## src/rtl/reaction_timer_pkg.sv

```systemverilog
// Shared definitions for the random interval timer: FSM state encoding and LFSR constants.
package reaction_timer_pkg;

    typedef enum logic {
        IDLE  = 1'b0,
        COUNT = 1'b1
    } state_t;

    localparam int          LFSR_W    = 32;
    localparam logic [31:0] LFSR_TAPS = 32'h8020_0003;

endpackage

```

## src/rtl/lfsr_galois.sv

```systemverilog
// Right-shifting Galois LFSR that advances every cycle; an optional mix word is XORed into
// the next state when mix_en_i is high, with a zero result replaced by 1.
module lfsr_galois #(
    parameter int               WIDTH = 32,
    parameter logic [WIDTH-1:0] TAPS  = '1,
    parameter logic [WIDTH-1:0] SEED  = WIDTH'(1)
) (
    input  logic             clk_i,
    input  logic             reset_i,
    input  logic             mix_en_i,
    input  logic [WIDTH-1:0] mix_i,
    output logic [WIDTH-1:0] lfsr_o
);

    // A zero seed would lock the register at zero forever.
    localparam logic [WIDTH-1:0] RESET_VALUE = (SEED == '0) ? WIDTH'(1) : SEED;

    logic [WIDTH-1:0] lfsr_q;
    logic [WIDTH-1:0] step;
    logic [WIDTH-1:0] lfsr_d;

    // NOTE: every variable written here gets a default first, so no path leaves it unassigned
    // and no latch is inferred.
    always_comb begin
        step   = (lfsr_q >> 1) ^ (lfsr_q[0] ? TAPS : '0);
        lfsr_d = step;
        if (mix_en_i) begin
            lfsr_d = step ^ mix_i;
            if (lfsr_d == '0) begin
                lfsr_d = WIDTH'(1);
            end
        end
    end

    // NOTE: state registers use non-blocking assignments so every flop samples pre-edge values.
    always_ff @(posedge clk_i) begin
        if (reset_i) begin
            lfsr_q <= RESET_VALUE;
        end else begin
            lfsr_q <= lfsr_d;
        end
    end

    assign lfsr_o = lfsr_q;

endmodule

```

## src/rtl/random_interval_timer.sv

```systemverilog
// Timer that counts down a pseudo-random interval D = MIN_DELAY + LFSR low bits after start_i.
// Build macro RANDOM_INTERVAL_TIMER_SEED_MIX_EN mixes a free-running cycle count into the LFSR on start.
module random_interval_timer
    import reaction_timer_pkg::*;
#(
    parameter int          WIDTH      = 30,
    parameter int          RANGE_BITS = 24,
    parameter int          MIN_DELAY  = 0,
    parameter logic [31:0] SEED       = 32'h1
) (
    input  logic             clk_i,
    input  logic             reset_i,
    input  logic             start_i,
    input  logic             abort_i,
    output logic             busy_o,
    output logic             done_o,
    output logic [WIDTH-1:0] delay_o,
    output logic [WIDTH-1:0] remaining_o
);

    localparam longint unsigned MAX_DELAY =
        longint'(MIN_DELAY) + (64'd1 << RANGE_BITS) - 64'd1;

    if (RANGE_BITS < 1 || RANGE_BITS > 32 || RANGE_BITS > WIDTH) begin : g_bad_range_bits
        $error("RANGE_BITS must lie in 1..min(WIDTH,32)");
    end
    if (MIN_DELAY < 0 || (WIDTH < 64 && (MAX_DELAY >> WIDTH) != 64'd0)) begin : g_bad_delay
        $error("MIN_DELAY + 2**RANGE_BITS - 1 does not fit in WIDTH bits");
    end

    state_t              state_q;
    logic [WIDTH-1:0]    count_q;
    logic [WIDTH-1:0]    delay_q;
    logic                done_q;
    logic [LFSR_W-1:0]   lfsr;
    logic [WIDTH-1:0]    delay_next;
    logic                start_accept;
    logic                mix_en;
    logic [LFSR_W-1:0]   mix;

    assign start_accept = (state_q == IDLE) && start_i;
    assign delay_next   = WIDTH'(MIN_DELAY) + WIDTH'(lfsr[RANGE_BITS-1:0]);

`ifdef RANDOM_INTERVAL_TIMER_SEED_MIX_EN
    logic [LFSR_W-1:0] cycle_q;

    always_ff @(posedge clk_i) begin
        if (reset_i) begin
            cycle_q <= '0;
        end else begin
            cycle_q <= cycle_q + LFSR_W'(1);
        end
    end

    assign mix_en = start_accept;
    assign mix    = cycle_q;
`else
    assign mix_en = 1'b0;
    assign mix    = '0;
`endif

    lfsr_galois #(
        .WIDTH (LFSR_W),
        .TAPS  (LFSR_TAPS),
        .SEED  (SEED)
    ) u_lfsr (
        .clk_i    (clk_i),
        .reset_i  (reset_i),
        .mix_en_i (mix_en),
        .mix_i    (mix),
        .lfsr_o   (lfsr)
    );

    // Abort wins over expiry; start_i is only looked at in IDLE, which includes the done cycle.
    always_ff @(posedge clk_i) begin
        if (reset_i) begin
            state_q <= IDLE;
            count_q <= '0;
            delay_q <= '0;
            done_q  <= 1'b0;
        end else begin
            done_q <= 1'b0;
            case (state_q)
                IDLE: begin
                    if (start_i) begin
                        delay_q <= delay_next;
                        count_q <= delay_next;
                        state_q <= COUNT;
                    end
                end
                COUNT: begin
                    if (abort_i) begin
                        count_q <= '0;
                        state_q <= IDLE;
                    end else if (count_q == '0) begin
                        done_q  <= 1'b1;
                        state_q <= IDLE;
                    end else begin
                        count_q <= count_q - WIDTH'(1);
                    end
                end
                default: begin
                    state_q <= IDLE;
                end
            endcase
        end
    end

    assign busy_o      = (state_q == COUNT);
    assign done_o      = done_q;
    assign delay_o     = delay_q;
    assign remaining_o = count_q;

    lfsr_never_zero: assert property (@(posedge clk_i) disable iff (reset_i) lfsr != '0);

endmodule

```

## config.mk

```make
export PLATFORM = ihp-sg13g2
export DESIGN_NAME = random_interval_timer
export DESIGN_NICKNAME = d
export VERILOG_FILES = /design/src/rtl/reaction_timer_pkg.sv /design/src/rtl/lfsr_galois.sv /design/src/rtl/random_interval_timer.sv
export SDC_FILE = /design/constraint.sdc
export NUM_CORES = 1
export LEC_CHECK = 0
export BUFFER_PORTS_ARGS = -buffer_cell sg13g2_buf_2
export CORE_MARGIN = 24
export CORE_UTILIZATION = 59
export CTS_CLUSTER_SIZE = 4
export DETAILED_ROUTE_END_ITERATION = 16
export PLACE_DENSITY = 0.93
export RECOVER_POWER = 25
export SYNTH_ARGS = -nofsm -noshare
export SYNTH_HDL_FRONTEND = slang
export SYNTH_HIERARCHICAL = 1
export SYNTH_SLANG_ARGS = --single-unit
```

## constraint.sdc

```tcl
create_clock -name clk_i -period 1.6 [get_ports clk_i]
set_input_delay 0.16 -clock clk_i [delete_from_list [all_inputs] [get_ports clk_i]]
set_output_delay 0.16 -clock clk_i [all_outputs]
set_load 0.02 [all_outputs]
```

Yosys cells after proc, flatten, opt, wreduce, memory -nomap -nowiden

Index checks and enable logic that the tools add are counted.

Register bits: 88
Bits of input ports: 4
Output and inout port bits: 62
Word-level logic and storage cells: 24

$add $sub $neg: 1
Equal/unequal tests: 2
Multiplexer cells: 10
Bitwise operators: 2
Reduce and logical (&&, ||, !) cells: 4

Operators by type and width:

| cell                                                | count |
|---|---|
| 2-to-1 mux 30 bit                                   | 3 |
| case mux 30 bit (2 select lines)                    | 1 |
| 2-to-1 mux 32 bit                                   | 1 |
| bitwise XOR 31 x 32 -> 32 bit                       | 1 |
| zero test 30 bit                                    | 1 |
| subtractor 30 x 1 -> 30 bit (second input constant) | 1 |
| 2-to-1 mux 1 bit                                    | 4 |
| AND reduction 2 bit                                 | 2 |
| inequality test 3 bit (second input constant)       | 1 |
| OR reduction 3 bit                                  | 1 |
| inequality test 2 bit (second input constant)       | 1 |
| case mux 1 bit (2 select lines)                     | 1 |
| inverter 1 bit                                      | 1 |

Logic depth before layout (Yosys ltp)

Gate-level depths: netlist of the first run.

Depth after elaboration: 4
Depth in mapped cells: 9
Depth with buffers taken out: 5

Cells and area by module

The synthesis of the first run kept the hierarchy.

Modules (own cells, without submodules):

| module                | instances | cells an instance | area each (um^2) | sequential area each (um^2) |
|---|---|---|---|---|
| random_interval_timer | 1         | 429               | 6143.4           | 2743.4 |
| lfsr_galois           | 1         | 186               | 3242.3           | 1567.6 |

Least setup slack after synthesis of the first run

OpenSTA, ideal clock, no wires.

Path type: register to register
Start point: register count_q[23] (netlist: remaining_o[23])
End point: register count_q[2] (netlist: remaining_o[2])
Arrival: 1.270 ns
Data required time: 1.474 ns
Path slack: 0.205 ns
Cell stages (with the launch flop): 8
Path through: dfrbpq_1 or4_1 nor4_1 nand4_1 buf_4 buf_4 a21oi_1 nor3_1

Cells in the longest elaborated chain, start to end: 3

RTL lines:

| what                                   | RTL line                    | text |
|---|---|---|
| start: declaration                     | random_interval_timer.sv:32 | `logic [WIDTH-1:0] count_q;` |
| start signal: assignment               | random_interval_timer.sv:87 | `count_q <= delay_next;` |
| start signal: assignment               | random_interval_timer.sv:99 | `count_q <= count_q - WIDTH'(1);` |
| zero test 30 bit                       | random_interval_timer.sv:95 | `end else if (count_q == '0) begin` |
| inequality test 3 bit (no source line) | --                          |  |
| AND reduction 2 bit (no source line)   | --                          |  |

No other way between the ends.
A chain may end at the register's enable or synchronous reset.

Final worst setup path of the first run

Start point: register count_q[10] (netlist: remaining_o[10])
End point: register count_q[18] (netlist: remaining_o[18])

Cells in the longest elaborated chain, start to end: 4

RTL lines:

| what                             | RTL line                    | text |
|---|---|---|
| subtractor 30 x 1 -> 30 bit      | random_interval_timer.sv:99 |  |
| 2-to-1 mux 30 bit                | random_interval_timer.sv:95 |  |
| 2-to-1 mux 30 bit                | random_interval_timer.sv:92 | `if (abort_i) begin` |
| case mux 30 bit (2 select lines) | random_interval_timer.sv:83 | `case (state_q)` |

Several ways; a longest one is shown, not always the timed one. The select of a mux whose other input is x is not followed.

==> summary.md, run 1 <==
| Metric | Value |
|---|---|
| CTS tree | done |
| Critical path arrival | 1.69 ns |
| PwrDens | 494 nW/um^2 |
| Setup violations, final | 0 |
| Detailed Place HPWL | 16300 microns |
| Deepest clock path buffer count | 2 |
| CP Data Required Time | 1.78 ns |
| Layout cell share with drive strength beyond 1 | 10.2% |
| Grt Metal3 use | 13.0% |
| Port bufs | 59 |
| Max stage delay on crit path | 0.25 ns |
| Pins Over Slew Limit | 0 |
| H-tree depth | 4 |
| Core area | 15200 sq um |
| Most area-consuming cells after synthesis | dfrbpq_1 46%, xor2_1 9.0%, nand2_1 8.2% |
| Vias | 5454 |
| Pleak | 295 nW |
| Crit-path max FO | 8 |
| Placed cell count | 842 |
| DRC viols | 0 |
| Worst Hold Slack | 0.135 ns |
| Detailed-route wire length per cell | 25.9 microns |
| Initial antenna violation count | 0 |
| Most used routing layer | Metal2 |
| Fillers | 628 |
| Tap cell count | 0 |
| Critical path type | reg2reg |
| Cell mode on critical path | buf_1 |
| Routability Congestion | 0.513 |
| ANT nets after route | 0 |
| Hold_sp | reset_i |
| Post-route setup slack | 0.0865 ns |
| Fmax | 661 MHz |
| Metal2 WL | 11400 microns |
| DIE AREA | 30300 sq um |
| Final Hold Violating Endpoints | 0 |
| Synthesized area | 9390 sq um |
| Fin cells | 869 |
| Netlist cell types | 34 |
| Area delta synth->final | 23.3% |
| Crit. End Element | flip-flop |
| Drt first pass iters | 5 |
| Root buffer cell | buf_4 |
| # rows | 32 |
| R2R setup slack | 0.09 ns |
| R2R Path Start | remaining_o[10] |
| Startpoint Class | flip-flop |
| Vias in the first global route | 5050 |
| Max-fanout violation count | 1 |
| Vias per cell | 6.28 |
| Initial Util | 61.7% |
| RSZ-0062 raised after global routing | no |
| Hold Crit Class | in2reg |
| Slowest CP cell | nor4_2 |
| Pin count of the biggest net entering global routing | 34 |
| Period minus WS final | 1.51 ns |
| Metal4 WL | 2520 microns |
| Failing checks | max-fanout violations |
| ANT cells | 0 |
| Syn Inst Count | 615 |
| Status | finished with violations |
| Fin nets | 867 |
| Ys Warns | 4 |
| Ports | 66 |
| Clock Pin Slew Worst Setup and Hold Paths | 0.03 ns |
| Metal2 Use GR | 27.1% |
| Max_cap viols | 0 |
| First-pass GRT wire length | 34900 microns |
| Setup TNS | 0 ns |
| Total global-route track usage | 9.93% |
| Worst slew pin tran | 0.425 ns |
| Mean Syn Cell Area | 15.3 sq um |
| Reg-to-Reg End | remaining_o[18] |
| Total CTS buffers | 17 |
| Die W | 174 microns |
| Iter 0 DRT Violations | 563 |
| Crit-path cells | nor4_2 -> nand4_1 -> buf_1 -> buf_1 -> o21ai_1 -> nand3_1 -> a221oi_1 |
| WL Metal3 | 8520 microns |
| Sequential element share of the synthesized area | 45.9% |
| Post-Route Skew | 0.00390 ns |
| Relative slew slack | 83.1% |
| Fin crit share | 94.6% |
| Worst Reg-to-Reg Cells | 7 |
| Clk Latency, worst-skew pair | 0.34 ns |
| Worst vdd ir | 10.0 mV |
| Post-synth top area cell | dfrbpq_1 |
| Pre-CTS setup slack | 0.0614 ns |
| Power Total | 5.71 mW |
| Endpoint, Worst Hold | remaining_o[28] |
| Area share of the largest cell type after synthesis | 45.9% |
| Metal4 Use GR | 1.37% |
| Drt total wl | 22500 microns |
| CTS Sinks | 88 |
| Yosys reg bits | 88 |
| Die height | 174 microns |
| Hold Crit Depth | 2 |
| Grt ovf | 0 |
-- critical path, delay by kind of cell (launching register included) --
family / cells / cell delay (ns)
and+or+nand+nor: 3 / 0.51
buffers and inverters: 2 / 0.34
AOI/OAI and AO/OA: 2 / 0.28
DFF: 1 / 0.23
-- worst max path at each step --
stage	end	cells past startpoint	startpoint	slack, ns
6_report	remaining_o[18]	7	remaining_o[10]	0.09
5_1_grt	remaining_o[18]	7	remaining_o[10]	0.009
4_1_cts	remaining_o[9]	6	remaining_o[20]	0.09
3_5_place_dp	remaining_o[5]	6	remaining_o[20]	0.06
3_3_place_gp	remaining_o[8]	6	remaining_o[20]	0.14
2_1_floorplan	remaining_o[2]	7	remaining_o[23]	0.20
-- sequential cells by signal (all words and copies together), names as in the netlist --
name	count
u_lfsr/lfsr_o	32
busy_o	1
remaining_o	30
delay_o	24
done_o	1
-- layout make-up --
class | instances | area [sq um] | area share (%)
Inverter | 15 | 81.6 | 0.705
Tie cell | 158 | 1150 | 9.91
Clock inverter | 8 | 43.5 | 0.376
Timing Repair Buffer | 118 | 965 | 8.34
Clock buffer | 17 | 392 | 3.39
Multi-Input combinational cell | 465 | 4630 | 40.0
Sequential cell | 88 | 4310 | 37.2
-- cells by family after synthesis --
logic type	Yosys count	share of synthesized area (%)
other cells	3	0.232
flops	88	45.9
buf+inv	59	4.62
compound gates	110	11.2
mux	4	0.773
xor+xnor	68	10.5
simple gates	283	26.7
-- power breakdown --
part	internal (mW)	switching (mW)	total, mW
clock	0.769	0.579	1.35
sequential	3.21	0.155	3.36
combinational	0.375	0.627	1.00
total	4.35	1.36	5.71
-- layout by cell type (no fill, tap or decap), types with 25 or more instances in the layout --
cell      instances
tiehi            88
buf_1            58
xor2_1           58
buf_2            60
nor3_1           25
dfrbpq_1         88
nand2_1         106
nor2_1           53
a21oi_1          62
o21ai_1          33
tielo            70
nor4_1           27
-- cells in the mapped netlist --
cell and instances:
buf_1 40, a21o_1 6, buf_8 1, o21ai_1 33, nor2_1 53, or4_2 1
nor3_2 1, inv_1 15, xor2_1 58, xnor2_1 10, a21oi_1 62, nor2_2 1
nor4_1 28, nand2_1 106, dfrbpq_1 88, nand4_1 15, or3_1 5, a221oi_1 5
nand3_1 15, and4_1 2, nand2b_1 4, nor4_2 6, nor3_1 25, mux2_1 4
tiehi 2, and3_1 3, or4_1 3, or2_1 3, nor2b_1 7, buf_4 2
a22oi_1 4, and2_1 5, tielo 1, buf_2 1
-- what timing repair did --
action                     4_1_cts  5_1_grt
hold buffers                     0        0
resized for setup                1        3
setup endpoints to repair        1        3
pin swaps                        0        2
setup buffers                    0        2
-- metrics by stage --
stage | area [sq um] | util [%]
floorplan | 10500 | -
global placement | 11100 | 73.1
detailed placement | 11100 | 73.1
CTS | 11600 | 76.0
global route | 11600 | 76.1
finish | 11600 | 76.1
-- per-layer routing --
layer,share of wire [%],up-vias
Metal1,-,2525
Metal2,51,2493
Metal3,38,423
Metal4,11,13
Metal5,0.16,-
No activity file was read; power rests on OpenSTA's default activity.
==> run 2: changes to the inputs <==
==> constraint.sdc (replaced) <==
create_clock -name clk_i -period 1.55 [get_ports clk_i]
set_input_delay 0.31 -clock clk_i [delete_from_list [all_inputs] [get_ports clk_i]]
set_output_delay 0.31 -clock clk_i [all_outputs]
set_load 0.02 [all_outputs]
==> run 2 against run 1 <==
Net effect: the run still ends with max-fanout violations unresolved; critical endpoint is now remaining_o[0]; worst setup slack got worse by 0.059 ns; clock-buffer cell count unchanged; sequential share of layout area decreased by 0.13 points; cell count increased by 0.69%; flip-flop and latch count unchanged; critical path depth unchanged; critical path type unchanged; largest cell class unchanged; global-route usage decreased by 0.23 points; worst hold slack improved by 0.083 ns; power increased by 3.2%; routed wire length decreased by 2.0%.
==> summary.md, run 2 (synthesis gave the netlist of run 1 again) <==
| Metric | Value |
|---|---|
| Metal2 WL | 11500 microns |
| Grt ovf | 0 |
| Die W | 174 microns |
| Layout cell share with drive strength beyond 1 | 10.1% |
| Worst vdd ir | 14.9 mV |
| R2R setup slack | 0.03 ns |
| Hold Crit Class | in2reg |
| Crit path launch | remaining_o[25] |
| Pre-CTS setup slack | 0.0459 ns |
| Initial antenna violation count | 0 |
| Die height | 174 microns |
| Vias | 5284 |
| Critical path arrival | 1.71 ns |
| Core area | 15200 sq um |
| Initial Util | 61.7% |
| Commonest non-fill, non-tap cell in the layout | nand2_1 |
| Most frequent cells in the layout | 106 x nand2_1, 88 x dfrbpq_1, 88 x tiehi |
| CTS Sinks | 88 |
| Final Hold Violating Endpoints | 0 |
| Drt total wl | 22000 microns |
| DIE AREA | 30300 sq um |
| Routability Congestion | 0.514 |
| Pins Over Slew Limit | 0 |
| DRC viols | 0 |
| CP endpoint | remaining_o[0] |
| Iter 0 DRT Violations | 410 |
| Crit-path max FO | 6 |
| R2R Path Start | remaining_o[25] |
| Vias per cell | 6.04 |
| Detailed-route wire length per cell | 25.2 microns |
| Status | finished with violations |
| Post-Route Skew | 0.00895 ns |
| Clk Latency, worst-skew pair | 0.34 ns |
| Drt first pass iters | 4 |
| Area delta synth->final | 23.8% |
| Max-fanout violation count | 1 |
| Tap cell count | 0 |
| # rows | 32 |
| Metal4 WL | 2210 microns |
| Relative slew slack | 87.4% |
| Reg-to-Reg End | remaining_o[0] |
| Crit. End Element | flip-flop |
| Fmax | 657 MHz |
| Placed cell area | 11200 sq um |
| Worst Reg-to-Reg Cells | 7 |
| Power Total | 5.89 mW |
| ANT nets after route | 0 |
| Max FFs per register | 32 |
| Fin crit share | 98.2% |
| Startpoint Class | flip-flop |
| Worst slew pin tran | 0.316 ns |
| Deepest clock path buffer count | 2 |
| Ports | 66 |
| Total global-route track usage | 9.70% |
| CP Data Required Time | 1.74 ns |
| Setup violations, final | 0 |
| Critical path type | reg2reg |
| Util after Layout | 76.4% |
| Clock Pin Slew Worst Setup and Hold Paths | 0.04 ns |
| Vias in the first global route | 5103 |
| First-pass GRT wire length | 34700 microns |
| PwrDens | 507 nW/um^2 |
| Max_cap viols | 0 |
| ANT cells | 0 |
| Failing checks | max-fanout violations |
| # hold bufs at CTS | 0 |
| H-tree depth | 4 |
| Total CTS buffers | 17 |
| Pin count of the biggest net entering global routing | 34 |
| Port bufs | 59 |
| Detailed Place HPWL | 16500 microns |
| WL Metal3 | 8240 microns |
| Final instance area | 11600 sq um |
| CTS tree | done |
| Root buffer cell | buf_4 |
| Pleak | 297 nW |
| Fin nets | 873 |
| Period minus WS final | 1.52 ns |
| Post-route setup slack | 0.0279 ns |
[run 2: cell count changes in the layout (fill, tap and decap cells not counted), sizes merged]
cell	change
buf	+6
[run 2: repair_timing]
item,in CTS,in global routing
gates resized for setup,0,4
setup buffers,0,2
setup endpoints to repair,0,14
[run 2: metrics by stage]
stage | setup TNS [ns] | cells | hold slack (ns)
after global placement | 0 | 848 | 0.287
after CTS | 0 | 873 | 0.137
after detailed placement | 0 | 848 | 0.292
after global routing | -0.402 | 875 | 0.197
after floorplan | 0 | 770 | 0.293
final | 0 | 875 | 0.218
[run 2: worst min path at each step]
stage / end / slack, ns / start / cells after the start
after global placement: delay_o[7] / 0.29 / delay_o[7] / 2
after detailed placement: delay_o[15] / 0.29 / delay_o[15] / 2
after CTS: remaining_o[28] / 0.14 / reset_i / 2
after global routing: remaining_o[28] / 0.20 / reset_i / 2
final: remaining_o[28] / 0.22 / reset_i / 2
after floorplan: delay_o[1] / 0.29 / u_lfsr/lfsr_o[1] / 2
[run 2: per-layer routing]
metal	share of wire [%]	up-vias	GRT usage, %
Metal3	37	385	12.9
Metal2	52	2353	27.0
Metal5	0.14	-	0
Metal4	10	13	0.669
Metal1	-	2533	-
[run 2: critical path: stages, from the launching register on]
cell      delay (ns)
dfrbpq_1        0.21
or4_1           0.23
nor4_1          0.20
buf_2           0.15
and4_1          0.25
buf_1           0.16
nor3_1          0.07
nor3_1          0.10
[run 2: where the power goes]
group | switching (mW) | total, mW | internal (mW)
Clock | 0.583 | 1.38 | 0.794
Sequential | 0.160 | 3.47 | 3.31
Combinational | 0.654 | 1.04 | 0.391
[run 2: cell type report]
type	instances	area [sq um]
clock buffers	17	392
clock inverters	8	43.5
fillers	608	3600
inverters	15	81.6
multi-input cells	465	4630
flip-flops and latches	88	4310
tie cells	158	1150
repair buffers	124	1010
==> run 3: changes to the inputs <==
Settings changed: CORE_UTILIZATION 59 to 53, CTS_CLUSTER_DIAMETER set to 150, PLACE_DENSITY 0.93 to 0.89.
Clock period 1.55 ns to 1.4 ns, I/O delays scaled along.
==> run 3 against run 2 <==
Net effect: the flow still finishes with violations (max-fanout violations); worst hold slack got worse by 0.031 ns; combinational power increased by 16%; clock-buffer cell count unchanged; largest power group unchanged.
==> summary.md, run 3 (synthesis gave the netlist of run 1 again) <==
| Metric | Value |
|---|---|
| CP Data Required Time | 1.60 ns |
| WL Metal3 | 8100 microns |
| Core area | 17100 sq um |
| DRC viols | 0 |
| Tap cell count | 0 |
| Worst Hold Slack | 0.187 ns |
| ANT nets after route | 0 |
| Worst vdd ir | 8.20 mV |
| Crit-path max FO | 6 |
| Placed cell area | 11300 sq um |
| Setup violations, final | 0 |
| Metal4 WL | 2400 microns |
| RSZ-0062 raised after global routing | yes |
| Layout cell share with drive strength beyond 1 | 11.6% |
| DIE AREA | 32800 sq um |
| Detailed-route wire length per cell | 24.5 microns |
| Pins Over Slew Limit | 0 |
| Fillers | 769 |
| Total CTS buffers | 17 |
| Status | finished with violations |
| Metal2 WL | 11500 microns |
| Startpoint Class | flip-flop |
| Clock Pin Slew Worst Setup and Hold Paths | 0.04 ns |
| Worst Reg-to-Reg Cells | 6 |
| Power Total | 6.58 mW |
| Worst slew pin tran | 0.404 ns |
| Vias | 5367 |
| Crit path launch | remaining_o[3] |
| Most frequent cells in the layout | 106 x nand2_1, 88 x tiehi, 87 x dfrbpq_1 |
| # rows | 34 |
| Critical path arrival | 1.57 ns |
| Hold Crit Class | in2reg |
| Area delta synth->final | 26.8% |
| R2R setup slack | 0.03 ns |
| Commonest non-fill, non-tap cell in the layout | nand2_1 |
| Max-fanout violation count | 1 |
| Final instance area | 11900 sq um |
| Drt total wl | 22100 microns |
| CTS Sinks | 88 |
| Period minus WS final | 1.37 ns |
| Max FFs per register | 32 |
| Pleak | 395 nW |
| Fin nets | 901 |
| Vias per cell | 5.94 |
| Max stage delay on crit path | 0.32 ns |
| Fin crit share | 98.0% |
| Deepest clock path buffer count | 2 |
| Drt first pass iters | 5 |
| H-tree depth | 4 |
| Initial Util | 54.9% |
| Failing checks | max-fanout violations |
| Routability Congestion | 0.524 |
| Pin count of the biggest net entering global routing | 34 |
| Fmax | 729 MHz |
| Root buffer cell | buf_4 |
| Total global-route track usage | 8.93% |
| Reg-to-Reg End | remaining_o[2] |
| Ports | 66 |
| Initial antenna violation count | 0 |
| Grt ovf | 0 |
| Critical path type | reg2reg |
| PwrDens | 553 nW/um^2 |
| Crit. End Element | flip-flop |
| ANT cells | 0 |
| Hold Crit Depth | 2 |
| Iter 0 DRT Violations | 458 |
| Post-Route Skew | 0.00289 ns |
| Port bufs | 59 |
| Relative slew slack | 83.9% |
| Max_cap viols | 0 |
| # hold bufs at CTS | 0 |
| Slowest CP cell | or4_2 |
| CP endpoint | remaining_o[2] |
| First-pass GRT wire length | 34000 microns |
| R2R Path Start | remaining_o[3] |
| Final Hold Violating Endpoints | 0 |
| Crit-path cells | or4_2 -> nor2_2 -> and4_2 -> buf_8 -> nor4_1 -> nor3_1 |
| Detailed Place HPWL | 16700 microns |
| Clk Latency, worst-skew pair | 0.34 ns |
| Die height | 181 microns |
| Die W | 181 microns |
| CTS tree | done |
| Vias in the first global route | 5047 |
run 3: cell types whose count changed in the layout (fill, tap and decap cells not counted), sizes merged:
| cell | before | now |
|---|---|---|
| buf | 141 | 169 |
run 3: what timing repair did:
action	CTS	global route
pin swaps	1	6
setup buffers	1	6
endpoints found under the hold margin	0	0
endpoints found under the setup margin	18	19
resized for setup	4	12
run 3: worst min path at each step:
stage / startpoint / end / slack (ns)
3_5_place_dp: delay_o[1] / delay_o[1] / 0.29
3_3_place_gp: delay_o[6] / delay_o[6] / 0.29
4_1_cts: reset_i / remaining_o[27] / 0.11
6_report: reset_i / remaining_o[27] / 0.19
2_1_floorplan: u_lfsr/lfsr_o[1] / delay_o[1] / 0.29
5_1_grt: reset_i / remaining_o[27] / 0.16
run 3: layout make-up:
type | instances | area, sq um | area share, %
Multi-Input combinational cell | 465 | 4680 | 39.3
Sequential cell | 88 | 4310 | 36.2
Inverter | 15 | 81.6 | 0.686
Tie cell | 158 | 1150 | 9.63
Timing Repair Buffer | 152 | 1250 | 10.5
Clock inverter | 8 | 43.5 | 0.366
Clock buffer | 17 | 392 | 3.29
run 3: critical path: cells and delay by family (launching register included):
kind / cells / cell delay (ns)
simple gates: 5 / 0.91
buf+inv: 1 / 0.11
flops: 1 / 0.21
run 3: metal layers:
metal	part of all wire, %	up-vias	global-route usage (%)
Metal1	-	2596	-
Metal2	52	2372	24.5
Metal3	37	387	11.8
Metal4	11	12	1.04
Metal5	0.46	-	0
run 3: where the power goes:
part           total, mW  switching, mW  internal, mW
logic               1.21          0.743         0.468
clock network       1.55          0.665         0.880
registers           3.82          0.159          3.67
total               6.58           1.57          5.01
run 3: metrics by stage:
stage | setup WS [ns] | utilization (%) | instances | TNS, ns
2_1_floorplan | 0.00473 | - | 770 | 0
3_3_place_gp | 0.0185 | 66.3 | 871 | 0
3_5_place_dp | -0.0493 | 66.3 | 871 | -0.359
4_1_cts | 0.0326 | 69.1 | 897 | 0
5_1_grt | -0.0224 | 69.7 | 903 | -0.0732
6_report | 0.0274 | 69.7 | 903 | 0
